<file path="config.mk">
export PLATFORM = ihp-sg13g2
export DESIGN_NAME = fft_bitrev_buf_flat
export DESIGN_NICKNAME = d
export VERILOG_FILES = /design/src/rtl/fft_bitrev_buf_pkg.sv /design/src/rtl/fft_bitrev_buf_if.sv /design/src/rtl/fft_pingpong_mem.sv /design/src/rtl/fft_bitrev_buf.sv /design/src/flat_wrapper.sv
export SDC_FILE = /design/constraint.sdc
export NUM_CORES = 2
export LEC_CHECK = 0
export BUFFER_PORTS_ARGS = -buffer_cell sg13g2_buf_2
export CAP_MARGIN = 10
export CORE_ASPECT_RATIO = 0.7
export CORE_MARGIN = 25
export CORE_UTILIZATION = 55
export DETAILED_ROUTE_END_ITERATION = 6
export PLACE_DENSITY = 0.71
export SETUP_SLACK_MARGIN = 0.1
export SKIP_CTS_REPAIR_TIMING = 1
export SYNTH_ARGS = -nofsm -noshare
export SYNTH_HDL_FRONTEND = slang
export SYNTH_HIERARCHICAL = 1
export SYNTH_SLANG_ARGS = --single-unit
</file>
<file path="constraint.sdc">
create_clock -name clk -period 3.48 [get_ports clk]
set_clock_uncertainty 0.1 [all_clocks]
set_input_delay 0.87 -clock clk [delete_from_list [all_inputs] [get_ports clk]]
set_output_delay 0.87 -clock clk [all_outputs]
set_load 0.03 [all_outputs]
</file>
<file path="src/rtl/fft_bitrev_buf_pkg.sv">
// Shared widths, sample bundle and bit-reverse helper
// for the FFT input reorder buffer.
package fft_bitrev_buf_pkg;

  localparam int FFT_DATA_WD  = 10;
  localparam int FFT_PTS_LOG2 = 6;
  localparam int FFT_PTS      = 1 << FFT_PTS_LOG2;

  typedef logic [FFT_PTS_LOG2-1:0] idx_t;
  typedef logic [FFT_DATA_WD-1:0]  smp_t;

  typedef struct packed {
    smp_t re;
    smp_t im;
  } cplx_t;

  localparam idx_t IDX_LAST = idx_t'(FFT_PTS - 1);

  function automatic idx_t bitrev(input idx_t v);
    idx_t r;
    r = '0;
    for (int i = 0; i < FFT_PTS_LOG2; i++)
      r[i] = v[FFT_PTS_LOG2-1-i];
    return r;
  endfunction

endpackage

</file>
<file path="src/rtl/fft_bitrev_buf_if.sv">
// Sample-in / sample-out valid-ready bundle of the
// bit-reverse buffer.
interface fft_bitrev_buf_if;
  import fft_bitrev_buf_pkg::*;

  logic din_vld;
  logic din_rdy;
  logic din_last;
  smp_t din_re;
  smp_t din_im;

  logic dout_vld;
  logic dout_rdy;
  logic dout_last;
  idx_t dout_idx;
  smp_t dout_re;
  smp_t dout_im;

  modport master (
    output din_vld, din_last,
    output din_re, din_im,
    output dout_rdy,
    input  din_rdy, dout_vld,
    input  dout_last, dout_idx,
    input  dout_re, dout_im
  );

  modport slave (
    input  din_vld, din_last,
    input  din_re, din_im,
    input  dout_rdy,
    output din_rdy, dout_vld,
    output dout_last, dout_idx,
    output dout_re, dout_im
  );

endinterface

</file>
<file path="src/rtl/fft_pingpong_mem.sv">
// Two-bank sample store: one synchronous write port,
// one combinational read port, contents not reset.
module fft_pingpong_mem
  import fft_bitrev_buf_pkg::*;
(
  input  logic  clk,
  input  logic  we,
  input  logic  wr_bank,
  input  idx_t  wr_addr,
  input  cplx_t wr_data,
  input  logic  rd_bank,
  input  idx_t  rd_addr,
  output cplx_t rd_data
);

  cplx_t mem [2][FFT_PTS];

  always_ff @(posedge clk) begin
    if (we)
      mem[wr_bank][wr_addr] <= wr_data;
  end

  assign rd_data = mem[rd_bank][rd_addr];

endmodule

</file>
<file path="src/rtl/fft_bitrev_buf.sv">
// Ping-pong reorder buffer: frames in natural order,
// frames out in bit-reversed order.
module fft_bitrev_buf
  import fft_bitrev_buf_pkg::*;
(
  input  logic clk,
  input  logic rst,
  fft_bitrev_buf_if.slave bus,
  output logic err_frame
);

  idx_t       wr_cnt;
  idx_t       rd_cnt;
  idx_t       rd_addr;
  logic       wr_bank;
  logic       rd_bank;
  logic [1:0] full;
  logic [1:0] full_nxt;
  logic       wr_fire;
  logic       rd_fire;
  logic       wr_wrap;
  logic       rd_wrap;
  cplx_t      wr_data;
  cplx_t      rd_data;

  assign bus.din_rdy  = !full[wr_bank];
  assign bus.dout_vld = full[rd_bank];

  assign wr_fire = bus.din_vld & bus.din_rdy;
  assign rd_fire = bus.dout_vld & bus.dout_rdy;
  assign wr_wrap = (wr_cnt == IDX_LAST);
  assign rd_wrap = (rd_cnt == IDX_LAST);

  assign wr_data = {bus.din_re, bus.din_im};
  assign rd_addr = bitrev(rd_cnt);

  fft_pingpong_mem u_mem (
    .clk     (clk),
    .we      (wr_fire),
    .wr_bank (wr_bank),
    .wr_addr (wr_cnt),
    .wr_data (wr_data),
    .rd_bank (rd_bank),
    .rd_addr (rd_addr),
    .rd_data (rd_data)
  );

  // Fill and drain always hit different banks,
  // so both updates can land in one cycle.
  always_comb begin
    full_nxt = full;
    if (wr_fire && wr_wrap)
      full_nxt[wr_bank] = 1'b1;
    if (rd_fire && rd_wrap)
      full_nxt[rd_bank] = 1'b0;
  end

  always_ff @(posedge clk) begin
    if (rst) begin
      wr_cnt    <= '0;
      rd_cnt    <= '0;
      wr_bank   <= 1'b0;
      rd_bank   <= 1'b0;
      full      <= '0;
      err_frame <= 1'b0;
    end else begin
      full <= full_nxt;
      if (wr_fire) begin
        wr_cnt <= wr_cnt + 1'b1;
        if (wr_wrap)
          wr_bank <= ~wr_bank;
        if (bus.din_last != wr_wrap)
          err_frame <= 1'b1;
      end
      if (rd_fire) begin
        rd_cnt <= rd_cnt + 1'b1;
        if (rd_wrap)
          rd_bank <= ~rd_bank;
      end
    end
  end

  assign bus.dout_re   = bus.dout_vld ? rd_data.re : '0;
  assign bus.dout_im   = bus.dout_vld ? rd_data.im : '0;
  assign bus.dout_idx  = bus.dout_vld ? rd_addr : '0;
  assign bus.dout_last = bus.dout_vld & rd_wrap;

endmodule

</file>
<file path="src/flat_wrapper.sv">
// flat-port wrapper written by rule: the top's interface ports become plain ports
module fft_bitrev_buf_flat import fft_bitrev_buf_pkg::*;
  (clk, rst, err_frame, bus_din_vld, bus_din_last, bus_din_re, bus_din_im, bus_dout_rdy, bus_din_rdy, bus_dout_vld, bus_dout_last, bus_dout_idx, bus_dout_re, bus_dout_im);
  fft_bitrev_buf_if bus_i ();
  input  logic clk;
  input  logic rst;
  output logic err_frame;
  input wire logic [$bits(bus_i.din_vld)-1:0] bus_din_vld;
  input wire logic [$bits(bus_i.din_last)-1:0] bus_din_last;
  input wire logic [$bits(bus_i.din_re)-1:0] bus_din_re;
  input wire logic [$bits(bus_i.din_im)-1:0] bus_din_im;
  input wire logic [$bits(bus_i.dout_rdy)-1:0] bus_dout_rdy;
  output wire logic [$bits(bus_i.din_rdy)-1:0] bus_din_rdy;
  output wire logic [$bits(bus_i.dout_vld)-1:0] bus_dout_vld;
  output wire logic [$bits(bus_i.dout_last)-1:0] bus_dout_last;
  output wire logic [$bits(bus_i.dout_idx)-1:0] bus_dout_idx;
  output wire logic [$bits(bus_i.dout_re)-1:0] bus_dout_re;
  output wire logic [$bits(bus_i.dout_im)-1:0] bus_dout_im;
  assign bus_i.din_vld = bus_din_vld;
  assign bus_i.din_last = bus_din_last;
  assign bus_i.din_re = bus_din_re;
  assign bus_i.din_im = bus_din_im;
  assign bus_i.dout_rdy = bus_dout_rdy;
  assign bus_din_rdy = bus_i.din_rdy;
  assign bus_dout_vld = bus_i.dout_vld;
  assign bus_dout_last = bus_i.dout_last;
  assign bus_dout_idx = bus_i.dout_idx;
  assign bus_dout_re = bus_i.dout_re;
  assign bus_dout_im = bus_i.dout_im;
  fft_bitrev_buf u_core (.clk(clk), .rst(rst), .bus(bus_i), .err_frame(err_frame));
endmodule
</file>
==> impl_metrics.csv <==
group,metric,value,unit
critical_path,worstSetupPathType,"flip-flop to output pin",
grt,grt_max_degree,9,
placement,portBuffers,54,
timing,tightest_slew,0.877,ns
cts,cts_max_level,6,
cts,clk_path_buf_depth,4,
grt,grt_pass1_vias,79790,
grt,grt_antenna_before_repair,7,
floorplanning,fp-row-count,140,
floorplanning,fp.dieW,809,um
critical_path,crit_start,"u_core/rd_cnt[4]",
floorplanning,die_h,581,um
power_and_ir_drop,peakVddDrop,11.0,mV
critical_path,path_max_fanout,8,
timing,holdWs,0.213,ns
cts,cts_tree,"built",
critical_path,cp_common_cell,"buf_4",
placement,place_hpwl,398000,um
critical_path,endpoint_kind,"output pin",
critical_path,cp_data_arrival_time,2.91,ns
route,drt-total-wl,517000,um
yosys,synthCells,7810,
critical_path,required,2.51,ns
yosys,synth_ff_type,"dfrbpq_1",
cts,root_buffer,"buf_16",
layout,fin_cells,11509,
placement,gp_congestion,0.525,
flow_run,max_cap_violations,0,
route,antenna_left,0,
hold_path,min_from,"u_core/u_mem/mem[1][1073]",
floorplanning,start_util,55.3,%
grt,grt_pass1_wl,724000,um
route,vias,72990,
yosys,syn_area,222000,um2
layout,layout_commonest_cell,"mux2_1",
route,drt_iter0_drc,4088,
timing,setup_viol,17,
power_and_ir_drop,total_leakage_power,10600,nW
critical_path,crit_chain,"buf_16 -> buf_1 -> buf_4 -> buf_4 -> mux4_1 -> mux4_1 -> nand2_1 -> nand3_1 -> buf_4 -> nand4_1 -> buf_4 -> nor3_2 -> and2_1 -> buf_8",
layout,layout_common_cells,"mux2_1 (2654), tiehi (2577), dfrbpq_1 (2573)",
route,routedWlPerCell,44.9,um
route,metal2Wirelength,236000,um
route,drt-vias-per-instance,6.34,
run_status,violations,"setup timing",
timing,slew_violations,0,
floorplanning,core-area,401000,um2
floorplanning,dieArea,470000,um2
timing,max_freq,258,MHz
layout,area_growth,19.3,%
run_status,status,"finished, violations left",
yosys,ys_ff_latch,2577,
layout,drive_gt1_share,11.3,%
yosys,avgSynthCellArea,28.4,um2
timing,rsz0062_at_grt,"true",
yosys,yosys_warnings,5,
power_and_ir_drop,p_per_area,261,nW/um2
floorplanning,n_tap_cell,0,
timing,fin_crit_sh,111,%
layout,seq_area,126000,um2
timing,finalSetupTns,-2.80,ns
layout,fillers,16836,
timing,relSlewSlack,65.0,%
timing,min_period,3.88,ns
timing,setup_ws,-0.398,ns
layout,multi_input_area,83100,um2
floorplanning,io_pins,55,
placement,place_area,243000,um2
grt,grt_usage,13.7,%
cts,cts_buffers,396,
critical_path,start_kind,"flip-flop",
timing,fanout_violations,0,
critical_path,cp_slowest_cell,"nand4_1",
cts,clk-insertion-delay-late,0.44,ns
route,wl_metal3,262000,um
route,wl_metal4,15500,um
cts,clock_sinks,2577,
layout,final_cell_area,265000,um2
layout,final_nets,11512,
yosys,ys_types,39,
grt,grt_overflow_total,0,
placement,post-place-cells,11044,
yosys,seq_area_frac_synth,56.9,%
hold_path,min_path_type,"flip-flop to flip-flop",
critical_path,max_stage_delay,0.29,ns
route,firstDrtPassIters,5,
cts,clkTransAtPathRegs,0.02,ns
route,route.detailed.drc,0,
critical_path,reg2reg_from,"u_core/wr_bank",
timing,hold_violations,0,
## where the power goes
part / internal (mW) / total, mW / switching, mW
logic: 0.593 / 1.74 / 1.14
registers: 40.7 / 40.8 / 0.151
clock network: 17.5 / 26.6 / 9.14
## sequential cells by signal (all words and copies together) (netlist names)
register	cells
u_core/err_frame	1
u_core/full	2
u_core/rd_bank	1
u_core/wr_bank	1
u_core/u_mem/mem	2560
u_core/rd_cnt	6
u_core/wr_cnt	6
## critical path: cells and delay by family, from the launching register on
kind          cells  cell delay, ns
flops             1            0.22
buf+inv           7            0.94
mux               2            0.47
simple gates      5            0.83
## routing by layer
layer   vias up  share of wire, %  GRT usage [%]
Metal3     1599                51           25.5
Metal2    35032                46           28.7
Metal4       99               3.0          0.501
Metal1    36260                 -              -
Metal5        -              0.54          0.191
## synth_stat cells, types with 3 or more instances
master,number,area [um2]
inv_1,13,70.8
buf_2,57,517
a22oi_1,62,673
nand4_1,25,272
and4_1,3,43.5
and3_1,3,38.1
mux4_1,662,25200
mux2_1,2663,48300
nor4_1,5,54.4
buf_4,278,4040
xnor2_1,7,102
nand3_1,68,617
nor2_2,46,501
nand3b_1,3,38.1
nor3_1,26,236
inv_2,6,43.5
buf_1,343,2490
nor2_1,129,936
and2_1,51,463
buf_16,19,862
dfrbpq_1,2577,126000
xor2_1,6,87.1
nand2b_1,131,1190
buf_8,203,4790
nor2b_1,14,127
nor3_2,3,49.0
a21oi_1,76,689
o21ai_1,137,1240
or2_1,21,191
a221oi_1,58,842
nand2_1,103,748
## final timing paths
kind / endpoint / slack (ns) / cells after the start
min reg2reg: u_core/u_mem/mem[1][1073] / 0.21 / 1
max reg2reg: u_core/u_mem/mem[0][711] / 0.06 / 10
max: bus_dout_im[6] / -0.40 / 14
min: u_core/u_mem/mem[1][1073] / 0.21 / 1
## kinds of logic (layout without fill, tap and decap cells)
group | count (synthesis) | count (layout) | share of synthesized area (%)
flip-flops | 2577 | 2577 | 56.9
other | 2 | 2578 | 0.00654
XOR/XNOR | 13 | 13 | 0.0850
AND/OR/NAND/NOR | 638 | 638 | 2.53
buffers and inverters | 919 | 2042 | 5.77
AO/OA/AOI/OAI | 335 | 335 | 1.56
multiplexers | 3326 | 3326 | 33.2
## metrics by stage
step                      util, %  power [mW]  setup WS, ns
after floorplan                 -        42.1          1.01
after global placement       60.5        42.7        -0.327
after detailed placement     60.5        42.8        -0.474
after CTS                    65.2        69.0         -1.10
after global routing         65.9        70.3        -0.613
final                        65.9        69.2        -0.398
## cell type report
| cell class | instances | area share (%) |
|---|---|---|
| multi-input combinational | 4312 | 31.4 |
| clock buffer | 418 | 7.16 |
| sequential | 2577 | 47.7 |
| antenna | 1 | 0.00206 |
| inverter | 19 | 0.0459 |
| clock inverter | 1 | 0.00206 |
| timing repair buffer | 1604 | 6.62 |
| tie | 2577 | 7.07 |
No activity file was read; power rests on OpenSTA's default activity.
